`src/rtl/weighted_sum_pkg.sv`:
```
// Shared types and sizing helpers for the weighted-sum sequencer.
// Optional build macro: WEIGHTED_SUM_SIGNED_EN (two's-complement operands).
package weighted_sum_pkg;

    // Sequencer phases: wait for a vector, stream pairs, add the last product, present the result.
    typedef enum logic [1:0] {
        IDLE  = 2'd0,
        RUN   = 2'd1,
        DRAIN = 2'd2,
        DONE  = 2'd3
    } wss_state_t;

    // Accumulator width: a full product plus enough headroom for num_inputs additions.
    function automatic int sum_width(input int num_inputs, input int bit_length);
        return 2 * bit_length + $clog2(num_inputs);
    endfunction

endpackage

```
`src/rtl/weighted_sum_sequencer_multiplier.sv`:
```
// Shared registered multiplier: product appears one clock after a/b are presented.
// Optional build macro: WEIGHTED_SUM_SIGNED_EN (operands and product are two's-complement).
module multiplier #(
    parameter int bit_length = 4
) (
    input  logic                      clk,
    output logic [2*bit_length-1:0]   product,
    input  logic [bit_length-1:0]     a,
    input  logic [bit_length-1:0]     b
);

    localparam int PROD_W = 2 * bit_length;

    logic [PROD_W-1:0] a_ext;
    logic [PROD_W-1:0] b_ext;

`ifdef WEIGHTED_SUM_SIGNED_EN
    // Sign-extend to full product width so the low PROD_W bits of the product are exact.
    assign a_ext = PROD_W'($signed(a));
    assign b_ext = PROD_W'($signed(b));
`else
    assign a_ext = {{bit_length{1'b0}}, a};
    assign b_ext = {{bit_length{1'b0}}, b};
`endif

    // Register the product; the caller accounts for the one-cycle latency.
    // NOTE: this is a pure datapath register with no reset -- its contents are
    // only consumed after a fresh accept, so a reset would add logic for nothing.
    always_ff @(posedge clk) begin
        product <= a_ext * b_ext;
    end

endmodule

```
`src/rtl/weighted_sum_sequencer.sv`:
```
// Time-multiplexed weighted sum: accepts one vector of weight/input pairs, feeds
// them one per cycle through a single registered multiplier and accumulates the
// products, then returns the sum through a valid/ready handshake.
// Optional build macro: WEIGHTED_SUM_SIGNED_EN (signed operands, sign-extended products).
module weighted_sum_sequencer
    import weighted_sum_pkg::*;
#(
    parameter int num_inputs = 4,
    parameter int bit_length = 4
) (
    input  logic                                          clk,
    input  logic                                          rst,
    input  logic                                          in_valid,
    output logic                                          in_ready,
    input  logic [num_inputs-1:0][bit_length-1:0]         weights,
    input  logic [num_inputs-1:0][bit_length-1:0]         inputs,
    output logic                                          out_valid,
    input  logic                                          out_ready,
    output logic [sum_width(num_inputs, bit_length)-1:0]  out_sum,
    output logic                                          busy
);

    localparam int SUM_W  = sum_width(num_inputs, bit_length);
    localparam int PROD_W = 2 * bit_length;
    localparam int IDX_W  = $clog2(num_inputs);
    localparam logic [IDX_W-1:0] LAST_IDX = IDX_W'(num_inputs - 1);

    wss_state_t state_q, state_d;
    logic [IDX_W-1:0] idx_q, idx_d;
    logic [SUM_W-1:0] acc_q, acc_d;
    logic [num_inputs-1:0][bit_length-1:0] weights_q;
    logic [num_inputs-1:0][bit_length-1:0] inputs_q;
    logic load_en;

    logic [PROD_W-1:0] product;
    logic [SUM_W-1:0]  product_ext;

    multiplier #(
        .bit_length(bit_length)
    ) u_multiplier (
        .clk    (clk),
        .product(product),
        .a      (weights_q[idx_q]),
        .b      (inputs_q[idx_q])
    );

`ifdef WEIGHTED_SUM_SIGNED_EN
    assign product_ext = SUM_W'($signed(product));
`else
    assign product_ext = SUM_W'(product);
`endif

    // Next-state logic: walk idx across the vector, adding the product registered one edge earlier.
    // NOTE: every variable gets a default at the top so no path leaves it unassigned (no latches).
    always_comb begin
        state_d = state_q;
        idx_d   = idx_q;
        acc_d   = acc_q;
        load_en = 1'b0;
        case (state_q)
            IDLE: begin
                if (in_valid) begin
                    load_en = 1'b1;
                    acc_d   = '0;
                    idx_d   = '0;
                    state_d = RUN;
                end
            end
            RUN: begin
                // On the first RUN cycle the multiplier still holds a stale product.
                if (idx_q != '0) begin
                    acc_d = acc_q + product_ext;
                end
                if (idx_q == LAST_IDX) begin
                    idx_d   = '0;
                    state_d = DRAIN;
                end else begin
                    idx_d = idx_q + IDX_W'(1);
                end
            end
            DRAIN: begin
                acc_d   = acc_q + product_ext;
                state_d = DONE;
            end
            DONE: begin
                if (out_ready) begin
                    state_d = IDLE;
                end
            end
            default: state_d = IDLE;
        endcase
    end

    // Control and accumulator state, cleared by synchronous reset.
    // NOTE: sequential state uses non-blocking assignments so all registers update together.
    always_ff @(posedge clk) begin
        if (rst) begin
            state_q <= IDLE;
            idx_q   <= '0;
            acc_q   <= '0;
        end else begin
            state_q <= state_d;
            idx_q   <= idx_d;
            acc_q   <= acc_d;
        end
    end

    // Operand capture on accept; held until the next accept so input changes cannot disturb a run.
    always_ff @(posedge clk) begin
        if (load_en) begin
            weights_q <= weights;
            inputs_q  <= inputs;
        end
    end

    assign in_ready  = (state_q == IDLE) && !rst;
    assign out_valid = (state_q == DONE);
    assign busy      = (state_q == RUN) || (state_q == DRAIN);
    assign out_sum   = acc_q;

endmodule
```
`config.mk`:
```
export PLATFORM = ihp-sg13g2
export DESIGN_NAME = weighted_sum_sequencer
export DESIGN_NICKNAME = d
export VERILOG_FILES = /design/src/rtl/weighted_sum_pkg.sv /design/src/rtl/weighted_sum_sequencer_multiplier.sv /design/src/rtl/weighted_sum_sequencer.sv
export SDC_FILE = /design/constraint.sdc
export NUM_CORES = 1
export LEC_CHECK = 0
export ABC_AREA = 1
export BUFFER_PORTS_ARGS = -buffer_cell sg13g2_buf_4
export CAP_MARGIN = 20
export CORE_MARGIN = 35
export CORE_UTILIZATION = 58
export DETAILED_ROUTE_END_ITERATION = 6
export PLACE_DENSITY = 0.82
export SYNTH_ARGS = -nofsm -noshare
export SYNTH_HDL_FRONTEND = slang
export SYNTH_SLANG_ARGS = --single-unit
```
`constraint.sdc`:
```
create_clock -name clk -period 3.4 [get_ports clk]
set_clock_uncertainty 0.1 [all_clocks]
set_input_delay 0.17 -clock clk [delete_from_list [all_inputs] [get_ports clk]]
set_output_delay 0.17 -clock clk [all_outputs]
set_load 0.02 [all_outputs]
```
After elaboration in Yosys (flattened, before gate mapping)

Index checks and enable logic that the tools add are counted.

Input bits: 36
Logic and storage cells: 50
Output and inout bits: 13
Flip-flop bits (word level): 54

$lt $le $gt $ge: 1
Reductions and logical operators: 10
Add/sub/neg operators: 2
Multipliers: 1
Equality and inequality tests: 8
Multiplexer cells: 16

Operators with widths:

| operator                                                                | number |
|---|---|
| 10-bit case mux with 3 select lines                                     | 1 |
| 10-bit two-way mux                                                      | 2 |
| 4-bit binary-select mux with 2-bit select                               | 2 |
| 10-bit by 8-bit adder with 10-bit output                                | 1 |
| 2-bit two-way mux                                                       | 5 |
| 4-bit by 4-bit multiplier with 8-bit output                             | 1 |
| 4-bit two-way mux                                                       | 2 |
| 2-bit case mux with 4 select lines                                      | 1 |
| 2-bit == test, second input constant                                    | 3 |
| 2-bit inequality test, second input constant                            | 3 |
| 3-bit AND reduction                                                     | 2 |
| 2-bit case mux with 2 select lines                                      | 1 |
| 2-bit nonzero test                                                      | 2 |
| 2-bit by 3-bit < comparator with 1-bit output, second input constant    | 1 |
| 3-bit nonzero test                                                      | 1 |
| 2-bit by 1-bit adder with 2-bit output, second input constant           | 1 |
| 2-bit by 1-bit == test with 1-bit output, second input constant         | 1 |
| 2-bit logical NOT                                                       | 1 |
| 1-bit two-way mux                                                       | 2 |
| 2-bit by 1-bit inequality test with 1-bit output, second input constant | 1 |
| 2-bit AND reduction                                                     | 1 |
| 1-bit logical AND                                                       | 1 |
| 1-bit logical NOT                                                       | 1 |
| 1-bit logical OR                                                        | 1 |

Logic depth before layout (Yosys ltp)

Gate-level depths: netlist of the first run.

Depth after elaboration: 3
Depth in mapped cells: 20
Gate-level depth less buffers: 19

By module

A second synthesis of the first run with hierarchy kept.

Cell total of the unflattened synthesis: 314
Area total of the unflattened synthesis: 5297.7 µm²

Modules (own cells, without submodules):

| module                 | area each (µm²) | cells an instance | times used | sequential area each (µm²) |
|---|---|---|---|---|
| weighted_sum_sequencer | 4105.6          | 222               | 1          | 2253.5 |
| multiplier             | 1192.0          | 92                | 1          | 391.9 |

Least setup slack after synthesis of the first run

No wires, ideal clock.

Path kind: register to register
From: register idx_q[1]
To: register u_multiplier.product[7]
Required time: 3182 ps
Buffers on the path: 1
Data arrival time: 1461 ps
Path slack: 1721 ps
Stages on the path, launching flop included: 17
Library setup time: 118 ps
Period minus slack after synthesis: 1679 ps
Cell sequence: dfrbpq_1 > buf_16 > nor2_2 > nand2_1 > o21ai_1 > nor2_2 > inv_1 > nand2_2 > xnor2_1 > xnor2_1 > xor2_1 > nand2b_2 > nand2_1 > nand3b_1 > nand2_2 > nand2_1 > nand2_1

Word-level cells in the longest chain between the ends: 3

RTL lines:

| what                                                         | RTL line                                                   | source |
|---|---|---|
| from (decl)                                                  | weighted_sum_sequencer.sv:29                               | `logic [IDX_W-1:0] idx_q, idx_d;` |
| from (signal assigned)                                       | weighted_sum_sequencer.sv:103                              | `idx_q <= idx_d;` |
| 4-bit binary-select mux with 2-bit select (on tied branches) | weighted_sum_sequencer.sv:43, weighted_sum_sequencer.sv:44 |  |
| 4-bit two-way mux (on tied branches)                         | weighted_sum_sequencer.sv:43, weighted_sum_sequencer.sv:44 |  |
| 4-bit by 4-bit multiplier with 8-bit output (*)              | weighted_sum_sequencer_multiplier.sv:30                    | `product <= a_ext * b_ext;` |
| to (signal assigned)                                         | weighted_sum_sequencer_multiplier.sv:30                    |  |
| to (decl)                                                    | weighted_sum_sequencer_multiplier.sv:7                     | `output logic [2*bit_length-1:0] product,` |

Every way passes the cells marked *; elsewhere a longest branch is shown, timed or not. The select of a mux whose other input is x is not followed.
A chain may end at the register's enable or synchronous reset.

Final worst setup path of the first run

From: register idx_q[0]
To: register u_multiplier.product[7]

Same word-level chain as after synthesis.

==> out/metrics.yaml, run 1 <==
run_status:
  outcome: "complete, no violations"
synth:
  syn_area_per_cell_sq_um: 15.2
  synth_area_leader_cell: "dfrbpq_1"
  ys_seq_area_share_pct: 46.9
  ys_warn_count: 1
  synth_area_sq_um: 5640
  synth_top_cells_by_area: "dfrbpq_1, nand2_1, mux2_1, nor2_1, a21oi_1"
  ys_seq_elements: 54
  synth_top_area_share_pct: 46.9
  synthDistinctLibCells: 30
  syn_inst: 372
setup_path:
  rrSetupSlack_ps: 1350
  crit_arrival_ps: 2070
  cp_top_family: "simple AND/OR/NAND/NOR gates"
  critical_path.slowest_cell: "dfrbpq_1"
  path_class: "reg -> reg"
  crit_path_end_kind: "flip-flop"
  required_ps: 3420
  crit_chain: "buf_1 > nand2_2 > o21ai_1 > nor2_2 > inv_1 > nand2_2 > xnor2_1 > xnor2_1 > xor2_1 > nand2b_2 > nand2_1 > nand3b_1 > nand2_2 > nand2_1 > nand2_1"
  start_kind: "flip-flop"
  cp.buffers_inverters: 2
  max_stage_delay_ps: 280
  critPathMaxFanout: 8
sta:
  hold_viol_final: 0
  grt_setup_unrepaired: "no"
  worstMarginPinSlew_ps: 323
  drv_fanout: 0
  relSlewSlack_pct: 87.1
  min_period_ps: 2050
  tns_ps: 0
  setup_viol: 0
  finalCritPeriodShare_pct: 60.3
  max_freq_mhz: 488
  slew_violations: 0
flow_run:
  drv_cap: 0
clock_tree:
  numCtsBuffers: 9
  cts_setup_buffers: 0
  cts.sinks: 54
  cts_tree: "done"
  cts_max_path_buffers: 2
  clk_latency_ps: 230
  clkTransAtPathRegs_ps: 50
  htreeDepth: 3
  root_buffer: "buf_4"
pwr:
  swShare_pct: 25.7
  switching_power_w: 0.000494
  p_clk_share_pct: 11.9
  leakage_nw: 181
  p_comb_share_pct: 30.5
  ir_worst_vdd_mv: 4.00
  power_density_nw_per_um2: 269
  seqPwrFrac_pct: 57.5
  intPower_w: 0.00142
floorplan:
  taps: 0
  die_x_microns: 169
  die_h_microns: 169
  ios: 49
  initial_utilization_pct: 60.6
  rows: 25
  core_area_sq_um: 9300
  die_area_sq_um: 28400
global_route:
  globalRouteOverflowTotal: 0
  grt.total_usage_pct: 5.01
  grt_pass1_vias: 2613
  antenna_found_initial: 0
  grt_max_degree: 9
  grt_pass1_wl_microns: 16300
routing:
  metal4_length_microns: 378
  wl_metal3_microns: 4270
  wl_microns: 10400
  routedWlPerCell_microns: 20.7
  viasPerCell: 5.19
  drtPass1Iterations: 4
  dr_total_vias: 2616
  wirelength_metal2_microns: 5780
  drt_iter0_drc: 101
  drcViolationCount: 0
  ant_nets: 0
finish:
  nNetsFinal: 540
  stdcell_count: 504
  area_delta_synth_final_pct: 26.3
  drive_above_1_share_pct: 15.9
  diodes: 0
  fillers: 416
  layout_common_cells: "nand2_1, buf_4, dfrbpq_1, tiehi, inv_1"
  mostFrequentLayoutCell: "nand2_1"
  final_core_util_pct: 76.6
hold_path:
  hold_path_class: "in -> reg"
placed_design:
  hpwl_microns: 8460
  place_inst: 476
  portBuffers: 48
  gp_congestion: 0.510
## power by group through the flow
stage | clock network (W) | logic, W | registers [W]
6_report | 0.000229 | 0.000586 | 0.00110
3_3_place_gp | 0 | 0.000553 | 0.00111
2_1_floorplan | 0 | 0.000450 | 0.00110
5_1_grt | 0.000261 | 0.000654 | 0.00112
3_5_place_dp | 0 | 0.000568 | 0.00112
4_1_cts | 0.000240 | 0.000573 | 0.00111
## registers in the layout, indices dropped and copies added (netlist names)
name                  cells
out_sum                  10
state_q                   2
weights_q                16
idx_q                     2
inputs_q                 16
u_multiplier.product      8
## cells by family (layout without fill, tap and decap cells)
group	count (synthesis)	after routing	synth area share [%]
AND/OR/NAND/NOR	182	182	27.0
flip-flops	54	54	46.9
AO/OA/AOI/OAI	47	47	8.01
buffers and inverters	46	125	5.50
multiplexers	26	26	8.37
XOR/XNOR	16	16	4.12
other	1	54	0.129
## final cells by class
type / instances / area [sq um] / area share, %
multi-input combinational: 271 / 2680 / 37.6
sequential: 54 / 2650 / 37.1
timing repair buffer: 76 / 1050 / 14.8
tie: 54 / 392 / 5.50
inverter: 38 / 212 / 2.98
clock buffer: 9 / 131 / 1.83
clock inverter: 2 / 10.9 / 0.153
## worst min-delay path: stages
cell     delay [ps]
buf_4            60
nor2_1           60
a21oi_1          30
## Yosys cell counts (all sizes together)
library cell	n
nand3	23
nand3b	3
buf	8
nand4	1
a21o	2
mux2	26
o21ai	13
a21oi	28
nor2	48
xor2	6
and2	2
nor3	4
xnor2	10
a22oi	1
a221oi	3
and3	1
nand2b	9
tiehi	1
nor4	1
nor2b	11
dfrbpq	54
nand2	79
inv	38
## final timing paths
check,startpoint,to,cells past startpoint
min,weights[14],weights_q[14],3
min reg2reg,weights_q[7],weights_q[7],2
max,idx_q[0],u_multiplier.product[7],15
max reg2reg,idx_q[0],u_multiplier.product[7],15
## layer usage
metal	vias up	share of wire, %	track usage (%)
Metal1	1455	-	-
Metal2	1100	55	12.9
Metal3	61	41	7.61
Metal4	0	3.6	0.0924
Metal5	-	0	0
## through the flow
step / setup WS, ps / power [W] / hold WS (ps) / instance area (sq um)
after CTS: 1340 / 0.00192 / 3.35 / 6890
after global routing: 1150 / 0.00203 / -0.168 / 7120
after detailed placement: 1370 / 0.00169 / 187 / 6700
final: 1350 / 0.00192 / 18.0 / 7120
after floorplan: 1720 / 0.00155 / 126 / 6020
after global placement: 1420 / 0.00167 / 184 / 6700
## timing repair
item                      CTS  global route
hold buffers                3            14
resized for setup           0             0
hold endpoints to repair    5            14
Note: power is estimated with default switching activity, not from simulation.
==> run 2: changes to the inputs <==
Clock period 3.4 ns to 1.9 ns, I/O delays scaled along.
==> run 2 against run 1 <==
  * The run now ends with negative setup slack unresolved
  * Flip-flop and latch count unchanged
  * First-iteration DRC count increased by 47%
  * Utilization rose by 7.5 points
  * Non-clock buffer count is 46 higher
  * Sequential power rose by 79%
  * Critical path depth up 1
  * Register-to-register slack got worse by 1400 ps
  * Largest power group unchanged
==> out/metrics.yaml, run 2 (synthesis results as in run 1) <==
run_status:
  outcome: "finished with violations"
  violations: "negative setup slack"
placed_design:
  pre_cts_ws_ps: -25.0  # -1390 ps
  portBuffers: 48  # unchanged
  hpwl_microns: 8550  # +1.1%
  gp_congestion: 0.514  # +0.90%
sta:
  hold_viol_final: 0  # unchanged
  slew_violations: 0  # unchanged
  hold-worst-slack_ps: 106  # +88.3 ps
  fin_ws_ps: -93.6  # -1440 ps
  drv_fanout: 0  # unchanged
  relSlewSlack_pct: 89.3  # +2.2 points
  worstMarginPinSlew_ps: 269  # -54.4 ps
  finalCritPeriodShare_pct: 105  # +45 points
  grt_setup_unrepaired: "yes"
  max_freq_mhz: 502  # +2.9%
  setup_viol: 3  # +3
  tns_ps: -190  # -190 ps
  min_period_ps: 1990  # -57.5 ps
setup_path:
  start_kind: "flip-flop"
  cp_top_family: "XOR/XNOR gates"
  crit_chain: "buf_8 > inv_8 > nor2_2 > nand2_1 > o21ai_1 > nor2_2 > inv_2 > nand2_2 > xnor2_1 > xnor2_1 > xor2_1 > buf_1 > xnor2_1 > nor2b_2 > nor3_2 > nor2b_1"
  cp.buffers_inverters: 4  # +2
  required_ps: 1920  # -1500 ps
  critPathMaxFanout: 6  # -2
  crit_arrival_ps: 2010  # -60 ps
  max_stage_delay_ps: 210  # -70 ps
  critical_path.slowest_cell: "dfrbpq_2"
  critPathMostFrequentCell: "xnor2_1"
  path_class: "reg -> reg"
  crit_path_end_kind: "flip-flop"
flow_run:
  drv_cap: 0  # unchanged
clock_tree:
  clk_latency_ps: 240  # about the same
  clkTransAtPathRegs_ps: 50  # about the same
  cts_tree: "done"
  root_buffer: "buf_4"
  cts_max_path_buffers: 2  # unchanged
  numCtsBuffers: 9  # unchanged
  cts.sinks: 54  # unchanged
  htreeDepth: 3  # unchanged
floorplan:
  initial_utilization_pct: 60.6  # unchanged
  taps: 0  # unchanged
  rows: 25  # unchanged
  core_area_sq_um: 9300  # unchanged
  die_h_microns: 169  # unchanged
  die_area_sq_um: 28400  # unchanged
  ios: 49  # unchanged
  die_x_microns: 169  # unchanged
routing:
  dr_total_vias: 2933  # +12%
  drcViolationCount: 0  # unchanged
  wl_microns: 12200  # +17%
  ant_nets: 0  # unchanged
  drtPass1Iterations: 4  # unchanged
  routedWlPerCell_microns: 22.1  # +7.1%
  drt_iter0_drc: 148  # +47%
  viasPerCell: 5.33  # +2.7%
finish:
  area_delta_synth_final_pct: 38.6
  fillers: 321  # -23%
  layout_common_cells: "buf_4, tiehi, nand2_1, dfrbpq_1, inv_1"
  nNetsFinal: 586  # +8.5%
  diodes: 0  # unchanged
  mostFrequentLayoutCell: "buf_4"
  drive_above_1_share_pct: 21.8  # +5.9 points
  final_core_util_pct: 84.1  # +7.5 points
global_route:
  grt_pass1_wl_microns: 17700  # +9.0%
  grt.total_usage_pct: 5.44  # +0.44 points
  globalRouteOverflowTotal: 0  # unchanged
  use_metal3_pct: 7.79  # +0.18 points
  grt_pass1_vias: 2778  # +6.3%
  grt_max_degree: 9  # unchanged
  gr-usage-metal4_pct: 0  # -0.092 points
  antenna_found_initial: 0  # unchanged
  busiest_layer: "Metal2"
  use_metal2_pct: 14.7  # +1.8 points
pwr:
  ir_worst_vdd_mv: 6.54  # +64%
  total_power_w: 0.00368  # +92%
  power_density_nw_per_um2: 470  # +75%
  leakage_nw: 162  # -10%
hold_path:
  hold_path_class: "in -> reg"
run 2: worst register-to-register path: cells and delay by family, from the launching register on:
family          cells  stage delay, ps
compound gates      1              60
xor+xnor            4             630
buf+inv             4             290
flops               1             210
simple gates        7             600
run 2: routing by layer:
| layer | wire length, microns | vias to the layer above | part of all wire (%) |
|---|---|---|---|
| Metal3 | 4620 | 106 | 38 |
| Metal5 | 0 | - | 0 |
| Metal1 | - | 1552 | - |
| Metal4 | 678 | 0 | 5.6 |
| Metal2 | 6880 | 1275 | 56 |
run 2: where the power goes:
group	internal [W]	total, W	switching, W
clock	0.000178	0.000419	0.000240
sequential	0.00187	0.00197	0.000101
combinational	0.000622	0.00129	0.000666
total	0.00267	0.00368	0.00101
run 2: worst paths after layout:
path                             endpoint  slack [ps]   startpoint  cells after the start
hold / removal                 state_q[0]         110    out_ready                      5
setup / recovery  u_multiplier.product[5]         -90     idx_q[1]                     16
setup reg to reg  u_multiplier.product[5]         -90     idx_q[1]                     16
hold reg to reg               inputs_q[9]         210  inputs_q[9]                      2
run 2: area by class of cell:
| cell class | count | area, sq um | share of cell area, % |
|---|---|---|---|
| Sequential cell | 54 | 2650 | 33.9 |
| Tie cell | 54 | 392 | 5.01 |
| Multi-Input combinational cell | 271 | 2780 | 35.6 |
| Inverter | 38 | 225 | 2.88 |
| Clock buffer | 9 | 131 | 1.67 |
| Clock inverter | 2 | 10.9 | 0.139 |
| Timing Repair Buffer | 122 | 1630 | 20.8 |
run 2: repair_timing:
action,in CTS,in global routing
hold endpoints to repair,38,0
setup buffers,6,19
hold buffers,35,0
setup endpoints to repair,2,6
gates resized for setup,2,39
pin swaps,4,26
run 2: through the flow:
step | cell area [sq um] | std cells
6_report | 7820 | 550
5_1_grt | 7820 | 550
4_1_cts | 7510 | 531
3_5_place_dp | 6740 | 479
3_3_place_gp | 6740 | 479
2_1_floorplan | 6020 | 425
==> run 3: changes to the inputs <==
Settings changed: SKIP_CTS_REPAIR_TIMING set to 1.
==> run 3 against run 2 <==
  * The flow still finishes with violations (negative setup slack)
  * Final area decreased by 1.3%
  * Critical path type unchanged
  * Clock-buffer cell count is the same
  * Clock power barely moved
  * Sequential power barely moved
==> out/metrics.yaml, run 3 (synthesis results as in run 1) <==
floorplan:
  die_x_microns: 169  # unchanged
  taps: 0  # unchanged
  die_area_sq_um: 28400  # unchanged
  die_h_microns: 169  # unchanged
  rows: 25  # unchanged
  core_area_sq_um: 9300  # unchanged
  ios: 49  # unchanged
  initial_utilization_pct: 60.6  # unchanged
pwr:
  total_power_w: 0.00364  # -1.0%
  p_clk_share_pct: 11.5  # about the same
  seqPwrFrac_pct: 54.2  # +0.6 points
  p_comb_share_pct: 34.3  # -0.7 points
  power_density_nw_per_um2: 472  # +0.26%
  swShare_pct: 27.4  # about the same
  intPower_w: 0.00264  # -1.0%
  switching_power_w: 0.000997  # -1.0%
  ir_worst_vdd_mv: 6.39  # -2.3%
  leakage_nw: 164  # +0.93%
finish:
  stdcell_count: 543  # -1.3%
  diodes: 0  # unchanged
  nNetsFinal: 579  # -1.2%
  final_core_util_pct: 83.0  # -1.1 points
  final_area_sq_um: 7720  # -1.3%
  area_delta_synth_final_pct: 36.9
  drive_above_1_share_pct: 19.9  # -1.9 points
  layout_common_cells: "nand2_1, buf_4, tiehi"
  mostFrequentLayoutCell: "nand2_1"
global_route:
  globalRouteOverflowTotal: 0  # unchanged
  grt_max_degree: 9  # unchanged
  gr-usage-metal4_pct: 0  # unchanged
  use_metal2_pct: 12.7  # -2.1 points
  antenna_found_initial: 0  # unchanged
  grt_pass1_wl_microns: 16000  # -10%
  use_metal3_pct: 7.50  # -0.29 points
  busiest_layer: "Metal2"
  grt.total_usage_pct: 4.91  # -0.54 points
  grt_pass1_vias: 2555  # -8.0%
placed_design:
  placed_area_sq_um: 6740  # unchanged
  gp_congestion: 0.514  # unchanged
  hpwl_microns: 8550  # unchanged
  portBuffers: 48  # unchanged
  place_inst: 479  # unchanged
run_status:
  violations: "negative setup slack"
  outcome: "finished with violations"
clock_tree:
  root_buffer: "buf_4"
  cts_tree: "done"
  numCtsBuffers: 9  # unchanged
  cts.sinks: 54  # unchanged
  htreeDepth: 3  # unchanged
  clk_latency_ps: 230  # about the same
  cts_max_path_buffers: 2  # unchanged
  clkTransAtPathRegs_ps: 50  # about the same
hold_path:
  hold_path_class: "reg -> reg"
  hp-start: "weights_q[6]"
setup_path:
  crit_arrival_ps: 2000  # about the same
  cp-startpoint: "idx_q[1]"
  rrSetupSlack_ps: -80  # about the same
  start_kind: "flip-flop"
  crit_path_end_kind: "flip-flop"
  required_ps: 1920  # about the same
  r2r-start: "idx_q[1]"
  critPathMaxFanout: 6  # unchanged
  path_class: "reg -> reg"
routing:
  ant_nets: 0  # unchanged
  wl_microns: 12600  # +3.2%
  viasPerCell: 5.44  # +1.9%
  drtPass1Iterations: 4  # unchanged
  dr_total_vias: 2952  # +0.65%
  drt_iter0_drc: 177  # +20%
  drcViolationCount: 0  # unchanged
  routedWlPerCell_microns: 23.2  # +4.6%
sta:
  hold-worst-slack_ps: 204  # +97.9 ps
  finalCritPeriodShare_pct: 104  # -0.54 points
  slew_violations: 0  # unchanged
  worstMarginPinSlew_ps: 341  # +72.1 ps
  fin_ws_ps: -83.3  # +10.3 ps
  drv_fanout: 0  # unchanged
  max_freq_mhz: 504  # +0.52%
  hold_viol_final: 0  # unchanged
  setup_viol: 3  # unchanged
  grt_setup_unrepaired: "yes"
  relSlewSlack_pct: 86.4  # -2.9 points
  min_period_ps: 1980  # -10.3 ps
flow_run:
  drv_cap: 0  # unchanged
[run 3: changes by cell type in the layout (fill, tap and decap cells not counted)]
cell,before,now
nor2b_2,3,2
buf_4,58,57
a21oi_1,26,27
inv_1,36,37
nand2_2,27,21
nor2_1,33,35
nor2_2,15,13
a21oi_2,2,1
inv_2,3,2
nor2b_1,8,9
buf_1,31,25
nand2_1,52,58
[run 3: per-layer routing]
metal   routed length (microns)  share of wire (%)
Metal3                     4630                 37
Metal2                     7010                 56
Metal5                       81               0.64
Metal4                      853                6.8
[run 3: path summary, 6_finish.rpt]
path                             endpoint  cells past startpoint
hold / removal               weights_q[6]                      2
setup / recovery  u_multiplier.product[5]                     15
setup reg to reg  u_multiplier.product[5]                     15
hold reg to reg              weights_q[6]                      2
[run 3: worst max-delay path: stages (launching register included)]
cell      delay [ps]
dfrbpq_2         210
buf_8             90
inv_8             30
nor2_2           130
nand2_1          100
nand2_1           90
nor2_2            70
nor2_2            80
xnor2_1          150
xnor2_1          150
xor2_1           200
buf_1            110
xnor2_1          110
nor2b_2          150
nor3_2            40
nor2b_1           50
[run 3: stage by stage]
stage / TNS, ps / setup WS (ps)
finish: -186 / -83.3
global placement: 0 / 22.1
floorplan: 0 / 221
detailed placement: -49.3 / -25.0
CTS: -81.7 / -41.4
global route: -872 / -234
[run 3: final cells by class]
type / instances / area, sq um
Tie cell: 54 / 392
Fill cell: 344 / 1580
Timing Repair Buffer: 115 / 1570
Multi-Input combinational cell: 271 / 2740
Sequential cell: 54 / 2650
Inverter: 38 / 223
Clock inverter: 2 / 10.9
Clock buffer: 9 / 131
[run 3: power by group through the flow]
| stage | logic (W) | clock network (W) | registers [W] |
|---|---|---|---|
| 4_1_cts | 0.00104 | 0.000431 | 0.00197 |
| 5_1_grt | 0.00136 | 0.000469 | 0.00199 |
| 3_3_place_gp | 0.00100 | 0 | 0.00199 |
| 2_1_floorplan | 0.000805 | 0 | 0.00197 |
| 6_report | 0.00125 | 0.000419 | 0.00197 |
| 3_5_place_dp | 0.00104 | 0 | 0.00199 |
